`src/rtl/sound_scheduler.sv`:
```
// Sound request scheduler for the game_sounds player: queues one pending bit per
// sound type, grants in fixed priority, strobes the player and times its playback.
module sound_scheduler #(
    parameter int CLK_FREQ      = 25_000_000,
    parameter int GUARD_CYCLES  = 16,
    parameter int STROBE_CYCLES = 2
) (
    input  logic       clk,
    input  logic       rst_n,
    input  logic       sound_en,
    input  logic       req_start,
    input  logic       req_drop,
    input  logic       req_error,
    input  logic       req_victory,
    output logic       sound_start,
    output logic [1:0] sound_type,
    output logic       busy,
    output logic       coalesced
);

    localparam int D_LONG  = CLK_FREQ / 10;
    localparam int D_SHORT = CLK_FREQ / 25;

    // Player busy time per melody, plus its start synchroniser and an idle guard.
    localparam int WAIT_START   = 4  * (D_LONG  + 1) + 3 + GUARD_CYCLES;
    localparam int WAIT_DROP    = 2  * (D_SHORT + 1) + 3 + GUARD_CYCLES;
    localparam int WAIT_ERROR   = 2  * (D_LONG  + 1) + 3 + GUARD_CYCLES;
    localparam int WAIT_VICTORY = 13 * (D_LONG  + 1) + 3 + GUARD_CYCLES;
    localparam int WAIT_W       = $clog2(WAIT_VICTORY) + 1;

    localparam logic [1:0] TYPE_START   = 2'b00;
    localparam logic [1:0] TYPE_DROP    = 2'b01;
    localparam logic [1:0] TYPE_ERROR   = 2'b10;
    localparam logic [1:0] TYPE_VICTORY = 2'b11;

    typedef enum logic [1:0] {
        IDLE,
        STROBE,
        PLAY
    } state_t;

    state_t            state, state_next;
    logic [3:0]        pending, pending_next;
    logic [3:0]        req_vec;
    logic [3:0]        merged;
    logic [3:0]        grant_mask;
    logic              grant;
    logic [1:0]        grant_type;
    logic [1:0]        strobe_cnt, strobe_cnt_next;
    logic [WAIT_W-1:0] wait_cnt, wait_cnt_next, wait_load;
    logic              sound_start_next;
    logic [1:0]        sound_type_next;
    logic              busy_next;
    logic              coalesced_next;

    // Pending bit index equals the sound_type code.
    always_comb begin
        req_vec = {req_victory, req_error, req_drop, req_start};
    end

    always_comb begin
        grant_type = TYPE_DROP;
        if (pending[3]) begin
            grant_type = TYPE_VICTORY;
        end else if (pending[2]) begin
            grant_type = TYPE_ERROR;
        end else if (pending[0]) begin
            grant_type = TYPE_START;
        end
        grant      = (state == IDLE) && sound_en && (pending != 4'b0000);
        grant_mask = grant ? (4'b0001 << grant_type) : 4'b0000;
    end

    always_comb begin
        wait_load = WAIT_W'(WAIT_DROP - 1);
        case (sound_type)
            TYPE_START:   wait_load = WAIT_W'(WAIT_START - 1);
            TYPE_DROP:    wait_load = WAIT_W'(WAIT_DROP - 1);
            TYPE_ERROR:   wait_load = WAIT_W'(WAIT_ERROR - 1);
            TYPE_VICTORY: wait_load = WAIT_W'(WAIT_VICTORY - 1);
            default:      wait_load = WAIT_W'(WAIT_DROP - 1);
        endcase
    end

    // A request hitting an already-set bit (including the one being granted) merges.
    always_comb begin
        merged         = req_vec & pending;
        pending_next   = 4'b0000;
        coalesced_next = 1'b0;
        if (sound_en) begin
            pending_next   = (pending | req_vec) & ~grant_mask;
            coalesced_next = |merged;
        end
    end

    always_comb begin
        state_next       = state;
        sound_start_next = sound_start;
        sound_type_next  = sound_type;
        busy_next        = busy;
        strobe_cnt_next  = strobe_cnt;
        wait_cnt_next    = wait_cnt;
        case (state)
            IDLE: begin
                if (grant) begin
                    sound_type_next  = grant_type;
                    sound_start_next = 1'b0;
                    busy_next        = 1'b1;
                    strobe_cnt_next  = 2'(STROBE_CYCLES - 1);
                    state_next       = STROBE;
                end
            end
            STROBE: begin
                if (strobe_cnt == 2'd0) begin
                    sound_start_next = 1'b1;
                    wait_cnt_next    = wait_load;
                    state_next       = PLAY;
                end else begin
                    strobe_cnt_next = strobe_cnt - 2'd1;
                end
            end
            PLAY: begin
                // The player cannot be aborted, so muting does not shorten this.
                if (wait_cnt == '0) begin
                    busy_next  = 1'b0;
                    state_next = IDLE;
                end else begin
                    wait_cnt_next = wait_cnt - WAIT_W'(1);
                end
            end
            default: begin
                state_next = IDLE;
            end
        endcase
    end

    always_ff @(posedge clk) begin
        if (!rst_n) begin
            state       <= IDLE;
            pending     <= 4'b0000;
            strobe_cnt  <= 2'd0;
            wait_cnt    <= '0;
            sound_start <= 1'b1;
            sound_type  <= TYPE_START;
            busy        <= 1'b0;
            coalesced   <= 1'b0;
        end else begin
            state       <= state_next;
            pending     <= pending_next;
            strobe_cnt  <= strobe_cnt_next;
            wait_cnt    <= wait_cnt_next;
            sound_start <= sound_start_next;
            sound_type  <= sound_type_next;
            busy        <= busy_next;
            coalesced   <= coalesced_next;
        end
    end

endmodule

```
`config.mk`:
```
export PLATFORM = asap7
export DESIGN_NAME = sound_scheduler
export DESIGN_NICKNAME = d
export VERILOG_FILES = /design/src/rtl/sound_scheduler.sv
export SDC_FILE = /design/constraint.sdc
export NUM_CORES = 1
export LEC_CHECK = 0
export BUFFER_PORTS_ARGS = -buffer_cell BUFx2_ASAP7_75t_R
export CORE_MARGIN = 2
export CORE_UTILIZATION = 55
export CORNER = TC
export CTS_CLUSTER_DIAMETER = 25
export DETAILED_ROUTE_END_ITERATION = 6
export HOLD_SLACK_MARGIN = 3.0
export PLACE_DENSITY = 0.85
export SLEW_MARGIN = 10
export SYNTH_ARGS = -nofsm -noshare
export SYNTH_HDL_FRONTEND = slang
export SYNTH_SLANG_ARGS = --single-unit
export TNS_END_PERCENT = 50
```
`constraint.sdc`:
```
# times in ps, capacitances in fF
create_clock -name clk -period 500 [get_ports clk]
set_input_delay 125 -clock clk [delete_from_list [all_inputs] [get_ports clk]]
set_output_delay 125 -clock clk [all_outputs]
set_load 1 [all_outputs]
```
Word level (Yosys, flattened, before mapping)
Index checks and enable logic that the tools add are counted.
{"block": "classes", "n_reduce_logical": 18, "addsub": 2, "bitwise_logic": 4, "n_shift": 1, "eq_ne": 10, "mux": 20}
{"cell": "26-bit case mux with 4 select lines", "n": 1}
{"cell": "26-bit 2-to-1 mux", "n": 2}
{"cell": "26-bit case mux with 2 select lines", "n": 1}
{"cell": "26-bit zero test", "n": 1}
{"cell": "26-bit by 1-bit subtractor with 26-bit output, second input constant", "n": 1}
{"cell": "3-bit AND reduction", "n": 5}
{"cell": "2-bit 2-to-1 mux", "n": 6}
{"cell": "2-bit != test, second input constant", "n": 5}
{"cell": "4-bit bitwise AND", "n": 2}
{"cell": "2-bit == test, second input constant", "n": 3}
{"cell": "2-bit zero test", "n": 3}
{"cell": "2-bit case mux with 3 select lines", "n": 1}
{"cell": "2-bit nonzero test", "n": 3}
{"cell": "1-bit 2-to-1 mux", "n": 5}
{"cell": "2-bit by 1-bit == test with 1-bit output, second input constant", "n": 2}
{"cell": "4-bit 2-to-1 mux", "n": 1}
{"cell": "4-bit inverter", "n": 1}
{"cell": "4-bit bitwise OR", "n": 1}
{"cell": "1-bit case mux with 2 select lines", "n": 2}
{"cell": "2-bit case mux with 2 select lines", "n": 1}
{"cell": "2-bit AND reduction", "n": 2}
{"cell": "4-bit nonzero test", "n": 1}
{"cell": "4-bit OR reduction", "n": 1}
{"cell": "1-bit by 2-bit left shift with 4-bit output, first input constant", "n": 1}
{"cell": "2 further kinds", "n": 3}
{"block": "word_totals", "out_inout_bits": 5, "ff_bits": 39, "word_cells": 63, "input_bits": 7}

Logic depth before layout (Yosys ltp)
Gate-level depths: netlist of run 1.
{"block": "logic_depth", "depth_word": 7, "ltp_mapped": 7, "mapped_depth_nobuf": 5}

Worst setup path after synthesis of run 1
Ideal clock, no wire load.
{"block": "synth_timing", "path_type": "reg2reg", "from": "register wait_cnt[6]", "to": "register wait_cnt[8]", "setup_slack_ps": 206.3, "path_buffers": 2, "arrival_ps": 273.4, "setup_time_ps": 20.3, "stages_incl_launch_ff": 8, "path_cell_list": "DFFHQNx1 > AND3x1 > BUFx2 > AND4x2 > AO21x2 > BUFx6f > AO32x1 > AO32x2"}
{"block": "synth_between", "elab_chain_len": 3, "word_cells_on_any_way": 6, "cone_classes": "add/sub (1); eq/ne (1); mux (2); reduce/logical (2)"}
{"element": "start: declaration", "line": "50", "rtl": "logic [WAIT_W-1:0] wait_cnt, wait_cnt_next, wait_load;"}
{"element": "start signal: assignment", "line": "151", "rtl": "wait_cnt <= wait_cnt_next;"}
{"element": "26-bit by 1-bit subtractor with 26-bit output / 26-bit zero test (equally long branches)", "line": "128, 124"}
{"element": "26-bit 2-to-1 mux / 2-bit != test (equally long branches)"}
{"element": "26-bit case mux with 2 select lines / 3-bit AND reduction (equally long branches)"}
Parallel ways exist; a longest one is shown, timed or not. The select of a mux whose other input is x is not followed.
A chain may end at the register's enable or synchronous reset.

Final worst setup path of run 1
{"block": "layout_timing", "from": "register wait_cnt[2]", "to": "register wait_cnt[3]"}
Same word-level chain as after synthesis.

==> flow_summary.ini, run 1 <==
[detailed_routing]
drc = 0
wl_per_cell_um = 2.07
drt_pass1_iterations = 3
num_vias = 2769
vias_per_cell = 7.98
ant_nets = 0
drtIter0Drc = 107
wl_um = 718

[worst_setup_path]
cp.required_ps = 554
worst_path_dominant_cell_family = simple AND/OR/NAND/NOR gates
reg2reg_slack_ps = 145
crit_type = flop to flop
crit_path_top_delay_cell = DFFHQNx1
cp-end-kind = flop
path_buf_inv = 0
crit_arrival_ps = 409
critPathMaxStageDelay_ps = 78
startpoint_type = flop
path_cells = AND5x2, AND4x2, AO21x2, NAND2x2, OA211x2
critPathMaxFanout = 24

[hold_path]
hp-class = flop to flop

[cells_and_area]
fillers = 334
n_antenna_cell = 0
layout.cells.non_filler = 347
num-nets-final = 295
drive_gt1_frac = 0.315
area_growth_pct = 4.56

[floorplanning]
std_cell_rows = 29
start_util = 0.574
die_w_um = 12.1
core-area_um2 = 63.0
ios = 12
die_h_um = 12.1
die-area_um2 = 147

[global_routing]
grt_max_degree = 30
overflow = 0
grt_usage = 0.0610
use_m3 = 0.116
m4_usage = 0.0220
grt_pass1_wl_um = 1200
grt.busiest_layer = M2
grtUsagem2 = 0.144
grt_pass1_vias = 2455

[power_and_ir_drop]
power_density_nw_per_um2 = 8570
leakage_nw = 32.3
ir_drop_v = 0.00203
finalPower_uw = 324

[logic_synthesis]
synth_area_per_cell_um2 = 0.126
synth_cell_type_count = 34
syn_nets = 293
ys_seq_area_frac = 0.315
postSynthCellCount = 286
synth-seq-cells = 39
syn_area_um2 = 36.2
ys_warn_count = 1

[clocking]
ctsHoldBuffers = 0
cts_made_buffers = 5
h-tree-depth = 2
cts-root-buf = BUFx2
post-cts-setup-buffers = 0
cts_tree = built
cts_resized = 0
cts.path.max_buffers = 2
clock_latency_ps = 55
cts_sinks = 39
clk_pin_slew_ps = 37

[sta]
slew_violations = 0
whs_ps = 53.8
period_minus_slack_ps = 355
slew_headroom = 0.677
rsz0062_at_grt = false
setup_tns_ps = 0
final-setup-viol-count = 0
fin_ws_ps = 145
fin_worst_skew_ps = 6.31
period_share = 0.710
clock.fmax_ghz = 2.82
tightest_slew_ps = 103
hold_viol = 0

[run]
drv_cap = 0

[placed_design]
gp_congestion = 0.571
dp.cells = 339
port_buffers = 11
dpl.hpwl_um = 502
pre_cts_slack_ps = 154

[status]
status = finished, final reports clean
[cell usage after synthesis (all sizes together)]
library cell | number | area share
AO221 | 4 | 0.016
AND3 | 18 | 0.044
OR4 | 2 | 0.0056
AO32 | 18 | 0.058
OAI21 | 1 | 0.0032
AO21 | 22 | 0.054
INV | 30 | 0.037
AOI221 | 1 | 0.0056
NOR2 | 9 | 0.022
OR2 | 9 | 0.022
OA211 | 24 | 0.077
OA21 | 8 | 0.023
AND5 | 8 | 0.035
OA22 | 1 | 0.0040
AOI211 | 3 | 0.015
NAND3 | 4 | 0.018
AOI21 | 8 | 0.026
AND4 | 16 | 0.046
OAI22 | 3 | 0.012
XNOR2 | 5 | 0.022
AO31 | 1 | 0.0065
AND2 | 12 | 0.029
AO22 | 2 | 0.0073
OR3 | 5 | 0.012
DFFHQN | 39 | 0.31
NAND2 | 14 | 0.035
BUF | 19 | 0.050
[worst paths after layout]
| kind | from | to | depth (start not counted) |
|---|---|---|---|
| setup / recovery | wait_cnt[2] | wait_cnt[3] | 5 |
| hold / removal | wait_cnt[25] | wait_cnt[25] | 1 |
| setup reg to reg | wait_cnt[2] | wait_cnt[3] | 5 |
| hold reg to reg | wait_cnt[25] | wait_cnt[25] | 1 |
[cell usage in the layout, fill, tap and decap left out, types with 4 or more instances in the layout]
| cell type | n |
|---|---|
| OA211x2 | 24 |
| OR2x2 | 9 |
| BUFx2 | 18 |
| AOI21x1 | 8 |
| OR3x1 | 5 |
| AND5x1 | 6 |
| AO221x1 | 4 |
| NAND3x1 | 4 |
| NAND2x1 | 13 |
| OA21x2 | 8 |
| XNOR2x2 | 5 |
| AO32x1 | 17 |
| AND2x2 | 12 |
| DFFHQNx1 | 39 |
| AO21x1 | 21 |
| AND4x1 | 13 |
| NOR2x1 | 9 |
| AND3x1 | 18 |
| INVx1 | 29 |
[power breakdown]
group / switching (mW) / leakage, nW / internal [mW] / total [mW]
sequential: 0.0138 / 8.67 / 0.108 / 0.122
clock: 0.0302 / 0.784 / 0.0224 / 0.0526
combinational: 0.0772 / 22.8 / 0.0724 / 0.150
[sequential cells by signal (all words and copies together) (netlist names)]
name / count
pending: 4
sound_type: 2
state: 2
sound_start: 1
wait_cnt: 26
coalesced: 1
busy: 1
strobe_cnt: 2
[cells by family after synthesis]
| kind of cell | after synthesis | share of synthesized area |
|---|---|---|
| and+or+nand+nor | 97 | 0.269 |
| DFF | 39 | 0.315 |
| buffers and inverters | 49 | 0.0871 |
| AOI/OAI and AO/OA | 96 | 0.307 |
| xor gates and xnor gates | 5 | 0.0222 |
[stage by stage]
step	utilization	cell area (um^2)
final	0.600	37.8
after global routing	0.600	37.8
after CTS	0.600	37.8
after detailed placement	0.589	37.1
after global placement	0.589	37.1
after floorplan	-	36.2
[cell type report]
cell class,count,area (um^2),share of cell area
Clock buffer,8,0.714,0.0189
Sequential cell,39,11.4,0.301
Timing Repair Buffer,14,1.06,0.0282
Tap cell,58,1.69,0.0447
Inverter,30,1.33,0.0351
Multi-Input combinational cell,198,21.6,0.572
[metal layers]
| layer | up-vias | routed length, um |
|---|---|---|
| M7 | - | 0 |
| M4 | 15 | 86 |
| M3 | 230 | 342 |
| M1 | 1075 | - |
| M2 | 1449 | 275 |
| M5 | 0 | 13 |
| M6 | 0 | 0 |
Power figures use the tool's default switching activity.
==> run 2, diff against run 1 <==
==> constraint.sdc (replaced) <==
# times in ps, capacitances in fF
create_clock -name clk -period 357 [get_ports clk]
set_input_delay 89.25 -clock clk [delete_from_list [all_inputs] [get_ports clk]]
set_output_delay 89.25 -clock clk [all_outputs]
set_load 1 [all_outputs]
==> flow_summary.ini, run 2 (synthesis results as in run 1) <==
[status]
status = finished, final reports clean

[worst_setup_path]
worst_path_dominant_cell_family = simple AND/OR/NAND/NOR gates
path_cells = AND5x2, AND4x2, AO21x2, NAND2x2, OA211x2
reg2reg_slack_ps = 16
critPathMaxStageDelay_ps = 71
crit_path_top_delay_cell = DFFHQNx1
cp.required_ps = 409
critPathMaxFanout = 24
rr_worst_depth = 5
r2r_end = wait_cnt[7]
crit-reg2reg-launch = wait_cnt[3]
cp_num_cells = 5
crit_arrival_ps = 393
path_buf_inv = 0
crit_type = flop to flop
cp-end-kind = flop
startpoint_type = flop

[clocking]
clk_pin_slew_ps = 38
cts_sinks = 39
cts.path.max_buffers = 2
cts_made_buffers = 5
cts_resized = 0
cts_tree = built
post-cts-setup-buffers = 0
h-tree-depth = 2
cts-root-buf = BUFx2
clock_latency_ps = 54
ctsHoldBuffers = 0

[sta]
hold_viol = 0
clock.fmax_ghz = 2.93
period_minus_slack_ps = 341
tightest_slew_ps = 112
slew_headroom = 0.651
final-setup-viol-count = 0
fin_worst_skew_ps = 5.51
setup_tns_ps = 0
rsz0062_at_grt = false
slew_violations = 0
period_share = 0.956

[cells_and_area]
fillers = 318
final_cell_mix = DFFHQNx1, INVx1, OA211x2
layout.cells.non_filler = 357
reg_top3 = wait_cnt x26, pending x4
final_cell_area_um2 = 38.6
multi_input_area_um2 = 21.6
layout_commonest_cell = DFFHQNx1
largest_register_ff_count = 26
regMostFlops = wait_cnt
drive_gt1_frac = 0.338
n_antenna_cell = 0
seq_area_um2 = 11.4
num-nets-final = 305
area_growth_pct = 6.86
utilization = 0.613

[power_and_ir_drop]
power_switching_uw = 174
switching_share = 0.377
pwr-share-comb = 0.487
seq_power_share = 0.359
power_density_nw_per_um2 = 11900
p_clk_frac = 0.153
ir_drop_v = 0.00361
leakage_nw = 33.9
p_int_uw = 287

[hold_path]
worstHoldEndpoint = wait_cnt[25]
hold_depth = 1
hold_start = wait_cnt[25]
hp-class = flop to flop

[run]
drv_cap = 0

[floorplanning]
die_w_um = 12.1
die_h_um = 12.1
die-area_um2 = 147
start_util = 0.574
ios = 12
core-area_um2 = 63.0
std_cell_rows = 29

[placed_design]
postPlaceCellArea_um2 = 38.0
gp_congestion = 0.566
port_buffers = 11
dp.cells = 349
dpl.hpwl_um = 527

[detailed_routing]
wl_m2_um = 271
wl_m4_um = 92
top_layer = M5
ant_nets = 0
wl_per_cell_um = 2.09
drc = 0
drtIter0Drc = 113
m3_length_um = 371
vias_per_cell = 7.95
drt_pass1_iterations = 4
num_vias = 2839
wl_um = 746

[global_routing]
grt_pass1_vias = 2490
grt_max_degree = 25
grt_usage = 0.0619
overflow = 0
grt_pass1_wl_um = 1220
run 2: power groups by stage:
stage | Clock, mW | Combinational, mW | Sequential, mW
after floorplan | 0 | 0.200 | 0.171
after global placement | 0 | 0.219 | 0.171
after detailed placement | 0 | 0.221 | 0.171
after CTS | 0.0705 | 0.222 | 0.165
after global routing | 0.0748 | 0.233 | 0.166
final | 0.0706 | 0.225 | 0.166
run 2: cell type report:
class | count | area share
Sequential cell | 39 | 0.294
Tap cell | 58 | 0.0438
Timing Repair Buffer | 24 | 0.0502
Clock buffer | 8 | 0.0174
Inverter | 30 | 0.0343
Multi-Input combinational cell | 198 | 0.560
run 2: per-stage QoR:
step / hold WS [ps] / worst slack (ps) / total power [mW]
5_1_grt: 57.7 / 10.2 / 0.474
2_1_floorplan: 53.3 / 63.3 / 0.371
4_1_cts: 55.0 / 21.6 / 0.458
3_5_place_dp: 55.9 / 28.9 / 0.393
3_3_place_gp: 55.1 / 35.7 / 0.390
6_report: 54.4 / 15.8 / 0.461
run 2: routing by layer:
layer,global-route usage,vias up
M1,-,1095
M2,0.144,1524
M3,0.124,207
M4,0.0188,13
M5,0.0124,0
M6,0,0
M7,0,-
run 2: how the worst max path moves through the flow:
stage / from / endpoint / slack, ps
after floorplan: wait_cnt[6] / wait_cnt[8] / 63
after global placement: wait_cnt[20] / wait_cnt[16] / 36
after detailed placement: wait_cnt[3] / wait_cnt[23] / 29
after CTS: wait_cnt[3] / wait_cnt[1] / 22
after global routing: wait_cnt[3] / wait_cnt[0] / 10
final: wait_cnt[3] / wait_cnt[7] / 16
run 2: worst register-to-register path: cells and delay by family, from the launching register on:
family / cells / stage delay [ps]
simple gates: 3 / 158
compound gates: 2 / 110
flops: 1 / 71
==> run 3, diff against run 2 <==
--- a/config.mk
+++ b/config.mk
@@ -6,7 +6,7 @@
 export NUM_CORES = 1
 export LEC_CHECK = 0
 export BUFFER_PORTS_ARGS = -buffer_cell BUFx2_ASAP7_75t_R
-export CORE_MARGIN = 2
+export CORE_MARGIN = 1.2
 export CORE_UTILIZATION = 55
 export CORNER = TC
 export CTS_CLUSTER_DIAMETER = 25
==> constraint.sdc (replaced) <==
# times in ps, capacitances in fF
create_clock -name clk -period 345 [get_ports clk]
set_input_delay 86.25 -clock clk [delete_from_list [all_inputs] [get_ports clk]]
set_output_delay 86.25 -clock clk [all_outputs]
set_load 1 [all_outputs]
==> flow_summary.ini, run 3 (synthesis results as in run 1) <==
[sta]
slew_headroom = 0.630
period_share = 0.990
final-setup-viol-count = 0
clock.fmax_ghz = 2.93
whs_ps = 54.7
tightest_slew_ps = 118
hold_viol = 0
period_minus_slack_ps = 342
fin_worst_skew_ps = 6.42
setup_tns_ps = 0
slew_violations = 0

[detailed_routing]
drt_pass1_iterations = 4
vias_per_cell = 8.02
num_vias = 2878
wl_um = 773
drtIter0Drc = 98
wl_per_cell_um = 2.15
drc = 0
ant_nets = 0

[clocking]
cts_resized = 0
cts_tree = built
clock_latency_ps = 56
h-tree-depth = 2
cts_made_buffers = 5
cts_sinks = 39
cts.path.max_buffers = 2
clk_pin_slew_ps = 37
cts-root-buf = BUFx2

[cells_and_area]
reg_top3 = wait_cnt x26, pending x4
drive_gt1_frac = 0.339
utilization = 0.615
area_growth_pct = 7.10
regMostFlops = wait_cnt
n_antenna_cell = 0
largest_register_ff_count = 26
num-nets-final = 307
layout_commonest_cell = DFFHQNx1
final_cell_mix = DFFHQNx1, INVx1, OA211x2

[global_routing]
grt_usage = 0.0847
grt_max_degree = 25
grt_pass1_wl_um = 1210
overflow = 0
grt_pass1_vias = 2534

[power_and_ir_drop]
finalPower_uw = 475
ir_drop_v = 0.00305
leakage_nw = 33.9
power_density_nw_per_um2 = 12300

[hold_path]
hp-class = flop to flop

[run]
drv_cap = 0

[placed_design]
gp_congestion = 0.575
port_buffers = 11
dpl.hpwl_um = 535

[floorplanning]
ios = 12
std_cell_rows = 29
start_util = 0.574
core-area_um2 = 63.0
die_w_um = 10.5
die_h_um = 10.5
die-area_um2 = 110

[worst_setup_path]
cp.required_ps = 401
critPathMaxFanout = 25
crit_arrival_ps = 398
startpoint_type = flop
cp-end-kind = flop
crit_type = flop to flop

[status]
status = finished, final reports clean
==> run 3: cell types whose count changed in the layout (fill, tap and decap cells not counted), sizes merged <==
cell   before  now
INV        30   32
BUF        32   31
NAND2      14   15
==> run 3: through the flow <==
stage          std cells  setup WS (ps)  area (um^2)
2_1_floorplan        286           51.3         36.2
3_3_place_gp         350           20.3         38.1
3_5_place_dp         350           18.2         38.1
4_1_cts              358           15.0         38.6
5_1_grt              359        -0.0473         38.7
6_report             359           3.40         38.7
==> run 3: routing by layer <==
metal | wire length (um) | GRT usage
M7 | 0 | 0
M3 | 375 | 0.165
M6 | 0 | 0
M4 | 109 | 0.0223
M2 | 275 | 0.204
M5 | 14 | 0.0186
==> run 3: repair_timing <==
| item | 4_1_cts | 5_1_grt |
|---|---|---|
| setup buffers | 0 | 0 |
| setup endpoints to repair | 0 | 6 |
| hold buffers | 0 | 0 |
==> run 3: cell type report <==
| class | instances | area [um^2] |
|---|---|---|
| multi-input combinational | 199 | 21.7 |
| clock buffer | 6 | 0.437 |
| timing repair buffer | 25 | 2.03 |
| clock inverter | 2 | 0.146 |
| fill | 349 | 24.3 |
| inverter | 30 | 1.33 |
| tap | 58 | 1.69 |
| sequential | 39 | 11.4 |
==> run 3: worst max-delay path, cell delays in order, from the launching register on <==
cell and delay, ps:
DFFHQNx1 75, AND5x2 54, AND4x2 49, AO21x2 57
NAND2x1 49, OA211x2 51
==> run 3: final timing paths <==
path | start | end | slack (ps) | depth (start not counted)
max | wait_cnt[0] | wait_cnt[10] | 3 | 5
min | wait_cnt[25] | wait_cnt[25] | 55 | 1
max reg2reg | wait_cnt[0] | wait_cnt[10] | 3 | 5
min reg2reg | wait_cnt[25] | wait_cnt[25] | 55 | 1
==> run 3: power by group <==
group	switching, mW	internal, mW
Combinational	0.121	0.114
Clock	0.0471	0.0200
Sequential	0.0156	0.156
